--- src/rtl/uart_pkg.sv ---
// Shared types and helpers for the parametrised UART receiver.
// Holds the receiver state encoding and the parity-mode constants.
package uart_pkg;

    typedef enum logic [2:0] {
        ST_IDLE,
        ST_START,
        ST_DATA,
        ST_PARITY,
        ST_STOP,
        ST_WAIT_HIGH
    } rx_state_e;

    localparam int PAR_NONE = 0;
    localparam int PAR_ODD  = 1;
    localparam int PAR_EVEN = 2;

    function automatic int clog2(input int v);
        int r;
        r = 0;
        for (int i = 0; i < 31; i++) begin
            if ((1 << i) < v) r = i + 1;
        end
        return (r < 1) ? 1 : r;
    endfunction

endpackage

--- src/rtl/uart_rx_fifo.sv ---
// Synchronous show-ahead FIFO for received words.
// Head entry is read combinationally from registered storage.
module uart_rx_fifo
    import uart_pkg::*;
#(
    parameter int WIDTH = 10,
    parameter int DEPTH = 4
) (
    input  logic             clk,
    input  logic             rst,
    input  logic             push,
    input  logic             pop,
    input  logic [WIDTH-1:0] din,
    output logic [WIDTH-1:0] dout,
    output logic             full,
    output logic             empty
);

    localparam int AW = clog2(DEPTH);

    logic [WIDTH-1:0] mem [DEPTH];
    logic [AW-1:0]    wr_ptr;
    logic [AW-1:0]    rd_ptr;
    logic [AW:0]      count;
    logic             wr_en;
    logic             rd_en;

    assign full  = (count == (AW+1)'(DEPTH));
    assign empty = (count == '0);
    assign rd_en = pop && !empty;
    // A pop in the same cycle frees the slot a full FIFO needs.
    assign wr_en = push && (!full || rd_en);
    assign dout  = mem[rd_ptr];

    always_ff @(posedge clk) begin
        if (wr_en) mem[wr_ptr] <= din;
    end

    always_ff @(posedge clk) begin
        if (rst) begin
            wr_ptr <= '0;
            rd_ptr <= '0;
            count  <= '0;
        end else begin
            if (wr_en) wr_ptr <= wr_ptr + AW'(1);
            if (rd_en) rd_ptr <= rd_ptr + AW'(1);
            unique case ({wr_en, rd_en})
                2'b10:   count <= count + (AW+1)'(1);
                2'b01:   count <= count - (AW+1)'(1);
                default: count <= count;
            endcase
        end
    end

endmodule

--- src/rtl/uart_rx_fifo_receiver.sv ---
// Asynchronous serial receiver with majority-voted sampling,
// configurable framing and a show-ahead word FIFO.
module uart_rx_fifo_receiver
    import uart_pkg::*;
#(
    parameter int CLKS_PER_BIT = 432,
    parameter int DATA_BITS    = 8,
    parameter int PARITY       = 0,
    parameter int STOP_BITS    = 1,
    parameter int FIFO_DEPTH   = 4
) (
    input  logic                 clk,
    input  logic                 rst,
    input  logic                 RxD,
    input  logic                 rx_rd,
    input  logic                 err_clr,
    output logic                 rx_valid,
    output logic [DATA_BITS-1:0] rx_data,
    output logic                 rx_parity_err,
    output logic                 rx_frame_err,
    output logic                 rx_overrun,
    output logic                 rx_busy
);

    localparam int CW = clog2(CLKS_PER_BIT);
    localparam int BW = clog2(DATA_BITS);
    localparam int FW = DATA_BITS + 2;

    localparam logic [CW-1:0] CNT_LAST = CW'(CLKS_PER_BIT - 1);
    localparam logic [CW-1:0] CNT_HALF = CW'(CLKS_PER_BIT / 2 - 1);
    localparam logic [BW-1:0] BIT_LAST = BW'(DATA_BITS - 1);
    localparam logic          STOP_LAST = 1'(STOP_BITS - 1);
    localparam logic          ODD_MODE = (PARITY == PAR_ODD);

    rx_state_e state, state_d;

    logic                 rx_meta;
    logic                 rxs;
    logic [1:0]           hist;
    logic                 maj;
    logic                 centre;
    logic [CW-1:0]        cnt, cnt_d;
    logic [BW-1:0]        bit_idx, bit_idx_d;
    logic                 stop_idx, stop_idx_d;
    logic [DATA_BITS-1:0] shreg, shreg_d;
    logic                 par_err, par_err_d;
    logic                 frm_err, frm_err_d;
    logic                 push;
    logic [FW-1:0]        fifo_din;
    logic [FW-1:0]        fifo_dout;
    logic                 fifo_full;
    logic                 fifo_empty;
    logic                 rd_fire;

    assign maj    = (rxs & hist[0]) | (rxs & hist[1]) | (hist[0] & hist[1]);
    assign centre = (cnt == CNT_LAST);

    always_ff @(posedge clk) begin
        if (rst) begin
            rx_meta <= 1'b1;
            rxs     <= 1'b1;
            hist    <= 2'b11;
        end else begin
            rx_meta <= RxD;
            rxs     <= rx_meta;
            hist    <= {hist[0], rxs};
        end
    end

    always_ff @(posedge clk) begin
        if (rst) begin
            state    <= ST_IDLE;
            cnt      <= '0;
            bit_idx  <= '0;
            stop_idx <= 1'b0;
            shreg    <= '0;
            par_err  <= 1'b0;
            frm_err  <= 1'b0;
        end else begin
            state    <= state_d;
            cnt      <= cnt_d;
            bit_idx  <= bit_idx_d;
            stop_idx <= stop_idx_d;
            shreg    <= shreg_d;
            par_err  <= par_err_d;
            frm_err  <= frm_err_d;
        end
    end

    always_comb begin
        state_d    = state;
        cnt_d      = cnt + CW'(1);
        bit_idx_d  = bit_idx;
        stop_idx_d = stop_idx;
        shreg_d    = shreg;
        par_err_d  = par_err;
        frm_err_d  = frm_err;
        push       = 1'b0;
        unique case (state)
            ST_IDLE: begin
                cnt_d = '0;
                if (!rxs) begin
                    state_d    = ST_START;
                    bit_idx_d  = '0;
                    stop_idx_d = 1'b0;
                    par_err_d  = 1'b0;
                    frm_err_d  = 1'b0;
                end
            end
            ST_START: begin
                // Half a bit in: re-align the counter to bit centres.
                if (cnt == CNT_HALF) begin
                    cnt_d   = '0;
                    state_d = maj ? ST_IDLE : ST_DATA;
                end
            end
            ST_DATA: begin
                if (centre) begin
                    cnt_d     = '0;
                    shreg_d   = {maj, shreg[DATA_BITS-1:1]};
                    bit_idx_d = bit_idx + BW'(1);
                    if (bit_idx == BIT_LAST) begin
                        state_d = (PARITY != PAR_NONE) ? ST_PARITY : ST_STOP;
                    end
                end
            end
            ST_PARITY: begin
                if (centre) begin
                    cnt_d     = '0;
                    par_err_d = (^shreg) ^ maj ^ ODD_MODE;
                    state_d   = ST_STOP;
                end
            end
            ST_STOP: begin
                if (centre) begin
                    cnt_d     = '0;
                    frm_err_d = frm_err | ~maj;
                    if (stop_idx == STOP_LAST) begin
                        push    = 1'b1;
                        state_d = frm_err_d ? ST_WAIT_HIGH : ST_IDLE;
                    end else begin
                        stop_idx_d = 1'b1;
                    end
                end
            end
            ST_WAIT_HIGH: begin
                cnt_d = '0;
                if (rxs) state_d = ST_IDLE;
            end
            default: state_d = ST_IDLE;
        endcase
    end

    assign fifo_din = {shreg, par_err, frm_err_d};
    assign rd_fire  = rx_rd && !fifo_empty;

    uart_rx_fifo #(
        .WIDTH (FW),
        .DEPTH (FIFO_DEPTH)
    ) u_fifo (
        .clk   (clk),
        .rst   (rst),
        .push  (push),
        .pop   (rx_rd),
        .din   (fifo_din),
        .dout  (fifo_dout),
        .full  (fifo_full),
        .empty (fifo_empty)
    );

    // A new overrun takes priority over a simultaneous clear.
    always_ff @(posedge clk) begin
        if (rst) begin
            rx_overrun <= 1'b0;
        end else begin
            rx_overrun <= (push && fifo_full && !rd_fire) ||
                          (rx_overrun && !err_clr);
        end
    end

    assign rx_valid = !fifo_empty;
    assign {rx_data, rx_parity_err, rx_frame_err} =
        fifo_empty ? '0 : fifo_dout;
    assign rx_busy = (state != ST_IDLE);

endmodule

--- config.mk ---
export PLATFORM = ihp-sg13g2
export DESIGN_NAME = uart_rx_fifo_receiver
export DESIGN_NICKNAME = d
export VERILOG_FILES = /design/src/rtl/uart_pkg.sv /design/src/rtl/uart_rx_fifo.sv /design/src/rtl/uart_rx_fifo_receiver.sv
export SDC_FILE = /design/constraint.sdc
export NUM_CORES = 1
export LEC_CHECK = 0
export BUFFER_PORTS_ARGS = -buffer_cell sg13g2_buf_2
export CAP_MARGIN = 20
export CELL_PAD_IN_SITES_DETAIL_PLACEMENT = 1
export CELL_PAD_IN_SITES_GLOBAL_PLACEMENT = 2
export CORE_AREA = 17 17 199 112
export DETAILED_ROUTE_END_ITERATION = 16
export DIE_AREA = 0 0 216 129
export PLACE_DENSITY = 0.83
export SKIP_LAST_GASP = 1
export SLEW_MARGIN = 30
export SYNTH_ARGS = -nofsm -noshare
export SYNTH_HDL_FRONTEND = slang
export SYNTH_SLANG_ARGS = --single-unit
--- constraint.sdc ---
create_clock -name clk -period 1.5 [get_ports clk]
set_input_delay 0.075 -clock clk [delete_from_list [all_inputs] [get_ports clk]]
set_output_delay 0.075 -clock clk [all_outputs]
set_load 0.03 [all_outputs]
; ---- After elaboration in Yosys (flattened, before gate mapping)
; Memory sizes are Yosys's and may differ from the RTL's. A register that Yosys moved wholly into a read port is not among the register bits.
; Index checks and enable logic that the tools add are counted.
; W data, S select, Z words.
[totals]
reg_bits = 38
mem_bits_rw = 40
input_bits = 5
output_inout_bits = 13
elab_cells = 109
n_memories = 1
[op_classes]
add_sub_neg = 6
n_eq_ne = 19
muxes = 35
bitwise_logic = 8
n_reduce_logical = 26
[mem_list]
columns = memory, depth, width, rd, rd_ports_with_merged_regs, write_ports, line_no
row1 = u_fifo.mem, 4, 10, 1, 1, 1, uart_rx_fifo.sv:21  ; logic [WIDTH-1:0] mem [DEPTH];
[ops]
columns = operator, count
row1 = $mux W3, 11
row2 = $pmux W9 S3, 1
row3 = $mux W9, 2
row4 = $pmux W3 S6, 1
row5 = $ne A2 B2 Y1 const B, 8
row6 = $eq A3 B3 Y1 const B, 4
row7 = $pmux W3 S2, 2
row8 = $mux W1, 11
row9 = $mux W10, 1
row10 = $add A9 B1 Y9 const B, 1
row11 = $eq A9 B8 Y1 const B, 1
row12 = $eq A9 B9 Y1 const B, 1
row13 = $reduce_and A3 Y1, 3
row14 = $reduce_and A8 Y1, 1
row15 = $reduce_bool A2 Y1, 4
row16 = $reduce_xor A8 Y1, 1
row17 = $add A3 B1 Y3 const B, 2
row18 = $eq A3 B2 Y1 const B, 2
row19 = $logic_not A3 Y1, 2
row20 = $mux W2, 3
row21 = $pmux W1 S2, 3
row22 = $logic_and A1 B1 Y1, 5
row23 = $add A2 B1 Y2 const B, 2
row24 = $logic_not A1 Y1, 4
row25 = other kinds (13), 18

; ---- Logic depth before layout (Yosys ltp)
[depth]
depth_word = 9
ltp_mapped = 8
depth_no_buf = 5

; ---- Cells and area by module
; A second synthesis with hierarchy kept.
[unflattened]
cells_unflattened = 346
hier_area_um2 = 7208.5
[modules_own_cells]
columns = module, n_inst, cells_each, area_each_um2, seq_area_each_um2
row1 = uart_rx_fifo, 1, 149, 4066.1, 2400.5
row2 = uart_rx_fifo_receiver, 1, 197, 3142.5, 1469.7

; ---- Worst setup path before layout
; No wires, ideal clock.
[synth_timing]
path_type = reg-to-reg
from = register cnt[1]
to = memory u_fifo.mem[3][0]
setup_ps = 122
arrival_time_ps = 1127
t_required_ps = 1378
path_slack_ps = 250
stages_incl_launch_ff = 8
path_buffers = 2
synth_period_minus_slack_ps = 1250
path_cell_list = dfrbpq_1 -> nand4_1 -> or3_1 -> buf_4 -> nor3_2 -> and3_1 -> buf_8 -> mux2_1
[synth_via]
elab_chain_len = 6
word_cells_on_any_way = 8
classes_between = eq/ne: 1 / mux: 6 / reduce/logical: 1
[synth_lines]
columns = element, line_no
row1 = "start, declared", uart_rx_fifo_receiver.sv:42  ; logic [CW-1:0] cnt, cnt_d;
row2 = "start signal, assigned", uart_rx_fifo_receiver.sv:81  ; cnt <= cnt_d;
row3 = $eq A9 B9 Y1 (*), uart_rx_fifo_receiver.sv:56  ; assign centre = (cnt == CNT_LAST);
row4 = $mux W1, uart_rx_fifo_receiver.sv:135  ; if (centre) begin
row5 = $mux W1, uart_rx_fifo_receiver.sv:99  ; unique case (state)
row6 = $logic_and A1 B1 Y1, uart_rx_fifo.sv:32  ; assign wr_en = push && (!full || rd_en);
row7 = $mux W1, uart_rx_fifo.sv:36  ; if (wr_en) mem[wr_ptr] <= din;
row8 = $mux W1 (not written as such), uart_rx_fifo.sv:36
row9 = "end, declared", uart_rx_fifo.sv:21
; Every way passes the cells marked *; elsewhere a longest branch is shown, timed or not.

; ---- Worst setup path after layout
[layout_timing]
from = register cnt[0]
to = memory u_fifo.mem[3][7]
[layout_via]
elab_chain_len = 6
[layout_lines]
columns = element, line_no
row1 = $eq A9 B9 Y1, uart_rx_fifo_receiver.sv:56
row2 = $mux W1, uart_rx_fifo_receiver.sv:135
row3 = $mux W1, uart_rx_fifo_receiver.sv:99
row4 = $logic_and A1 B1 Y1, uart_rx_fifo.sv:32
row5 = $mux W1, uart_rx_fifo.sv:36
row6 = $mux W1 (not written as such), uart_rx_fifo.sv:36
; No other way between the ends.

==> run metrics <==
core area between 15000 and 20000 µm²; switching part of the total power roughly 15%; Pleak around 500 nW; status finished with violations; FF-to-FF End u_fifo.mem[3][7]; Worst Path Arrival between 1.5 and 2 ns; Synth Register Bits between 70 and 80; yosys warns 1; Seq. cell area 3872 µm²; area delta synth->final 22.38%; CTS buffer count 17; Fin Hold WS 0.04864 ns; Setup crit start kind flip-flop; critical path class flip-flop to flip-flop; Layout Nets just under 500; Comb power frac under 10%; Clk Latency, worst-skew pair 0.30 ns; Fin Setup TNS 0 ns; CTS tree done; overall global routing resource usage between 6 and 7%; Max-slew headroom about nine tenths; Worst Tran Pin Value around 0.27 ns; vias in the first global route 3094; GRT overflow 0; Hold Crit Start rst; max frequency 0.7208 GHz; I/O pin cnt 18; register area share after synthesis 53.93%; n_taps 0; sequential power share 53.7%; fin cells between 400 and 500; Die Area around 28000 µm²; max_cap viols 0; Placed Cells 459; clock network power share a little over two fifths; max-fanout violation count 1; DRT Pass-1 Iters 4; CTS Sinks 79; Final Hold Viols 0; fin crit period 1.387 ns; reg-to-reg setup timing slack between 0.1 and 0.15 ns; GPL Wtd Cong 0.4511; largest net degree at the start of global routing 17; Crit Reg-Reg Startpoint cnt[0]; WL/cell 26.44 µm; chip height between 100 and 150 µm; IO buf count 17; power per cell area 611.2 nW/µm²; Multi-input gate area about 3100 µm²; clk root buf buf_8; final wirelength roughly 13 mm; crit-path max FO 8; DRC viols 0; Initial Util a little over two fifths; Pins Over Slew Limit 0; share of cells above drive strength 1 under 10%; min-delay worst type primary input to flip-flop; CP Data Required Time 1.68 ns; via count 2801; final period utilization between 90 and 100%; DR iter-0 viols around 110; Cells after Synth between 300 and 400; synthesized area per cell 20.33 µm²; violated checks max-fanout violations; hold depth 3; P_sw about 0.81 mW; diodes inserted 0; Distinct cells, synth 34; Critical Path End Type flip-flop; dpl cell area between 7000 and 8000 µm²; first-pass GRT wire length 20.20 mm; Reg clk slew, reported paths ~0.030 ns; final setup fails 0; Post-DRT Antenna Nets 0; depth of the worst register-to-register path 6; detailed-route vias per instance about 5.8; Netlist Area Pre-Place 7176 µm²; Final Power around 5.4 mW; FP Rows 24; Die W roughly 220 µm; clk buf depth 2; post-detail-place hpwl roughly 9.5 mm; peak supply drop 10.10 mV; initial antenna violation count 0; fillers about 1000; internal power 4.552 mW; Worst Hold End cnt[4]; H-Tree Depth 4; fin area approximately 9000 µm²; RSZ-0062 raised after global routing false; Final Skew roughly 0.013 ns
-- cells by family after synthesis --
group | share of synthesized area, %
compound gates | 4.627
xor+xnor | 4.046
buf+inv | 3.211
flops | 53.93
mux | 16.69
other cells | 0.1011
simple gates | 17.40
-- worst max-delay path by stage --
stage                       from          endpoint  slack (ns)  cells past startpoint
final                     cnt[0]  u_fifo.mem[3][7]        0.11                      6
after global routing      cnt[0]  u_fifo.mem[2][0]       0.006                      6
after CTS                 cnt[3]          state[2]        0.02                      6
after detailed placement  cnt[3]          state[1]        0.06                      6
after global placement    cnt[0]          state[2]        0.09                      6
after floorplan           cnt[1]  u_fifo.mem[3][0]        0.25                      7
-- layout by cell type, fill, tap and decap left out, drive strengths merged --
cell         Yosys  routed
a221oi           1       1
nor2b           14      14
a22oi            1       1
nor3            14      14
nand3b           6       6
nor2            29      29
xor2             8       8
tiehi            1      79
a21oi           18      18
and2             4       4
o21ai            6       6
mux2            45      45
and3             1       1
inv              9      10
and4             1       1
dfrbpq          79      79
xnor2           12      12
or4              3       3
a21o             7       7
nand4            6       6
mux4            10      10
or2              8       8
buf             18      66
dlygate4sd3      0       2
nor4             6       6
nand2b           6       6
nand2           27      27
or3              2       2
nand3           11      11
-- synth_stat cells --
cell | instances | area (µm²)
o21ai_1 | 6 | 54.43
xnor2_1 | 12 | 174.2
nand4_1 | 6 | 65.32
a21oi_1 | 18 | 163.3
or4_1 | 3 | 43.55
or2_1 | 8 | 72.58
buf_4 | 4 | 58.06
a221oi_1 | 1 | 14.52
and4_1 | 1 | 14.52
and2_1 | 4 | 36.29
xor2_1 | 8 | 116.1
inv_1 | 9 | 48.99
nand3b_1 | 6 | 76.20
tiehi | 1 | 7.258
nand2b_1 | 6 | 54.43
mux4_1 | 10 | 381.0
nor2_2 | 1 | 10.89
buf_2 | 3 | 27.22
nor4_1 | 6 | 65.32
nor2_1 | 28 | 203.2
nand3_1 | 11 | 99.79
mux2_1 | 45 | 816.5
nor2b_1 | 13 | 117.9
nor2b_2 | 1 | 12.70
a21o_1 | 7 | 88.91
and3_1 | 1 | 12.70
a22oi_1 | 1 | 10.85
buf_8 | 1 | 23.59
dfrbpq_1 | 79 | 3870
buf_1 | 10 | 72.58
nor3_2 | 2 | 32.66
or3_1 | 2 | 25.40
nor3_1 | 12 | 108.9
nand2_1 | 27 | 196.0
-- flip-flops by register name (all words and copies together), names as in the netlist, named ones only --
signal         cells
rx_overrun         1
shreg              8
hist               2
cnt                9
state              3
rxs                1
u_fifo.wr_ptr      2
frm_err            1
u_fifo.mem        40
u_fifo.count       3
bit_idx            3
u_fifo.rd_ptr      2
rx_meta            1
par_err            1
-- worst max-delay path, stage by stage, from the launching register on --
cell and delay (ns):
dfrbpq_1 0.23, nand4_1 0.17, or3_1 0.21, nor3_2 0.16, and3_1 0.22, buf_8 0.12
mux2_1 0.16
-- power by group through the flow --
stage / Sequential, mW / Combinational, mW / Clock (mW)
6_report: 2.88 / 0.208 / 2.28
5_1_grt: 2.88 / 0.231 / 2.41
4_1_cts: 2.88 / 0.185 / 2.31
3_5_place_dp: 2.91 / 0.180 / 0
3_3_place_gp: 2.91 / 0.176 / 0
2_1_floorplan: 2.90 / 0.154 / 0
-- metal layers --
layer	global-route usage, %	wire length, µm
Metal4	0	168
Metal5	0	0
Metal2	17.02	7160
Metal3	9.878	5413
-- area by class of cell --
class                   count  area share, %
flip-flops and latches     79          44.09
multi-input cells         246          35.02
clock buffers              17          8.533
tie cells                  79          6.529
repair buffers             51          5.207
inverters                   9         0.5579
clock inverters             1        0.06198
-- stage by stage --
stage | utilization [%] | setup WS [ns]
6_report | 53.35 | 0.1127
5_1_grt | 53.35 | 0.006230
4_1_cts | 53.10 | 0.01541
3_5_place_dp | 48.31 | 0.06353
3_3_place_gp | 48.31 | 0.09033
2_1_floorplan | - | 0.2504
-- repair_timing --
action / 4_1_cts / 5_1_grt
hold buffers: 2 / 0
endpoints found under the hold margin: 2 / 0
setup buffers: 0 / 3
gates resized for setup: 0 / 4
endpoints found under the setup margin: 0 / 10
Power figures use the tool's default switching activity.
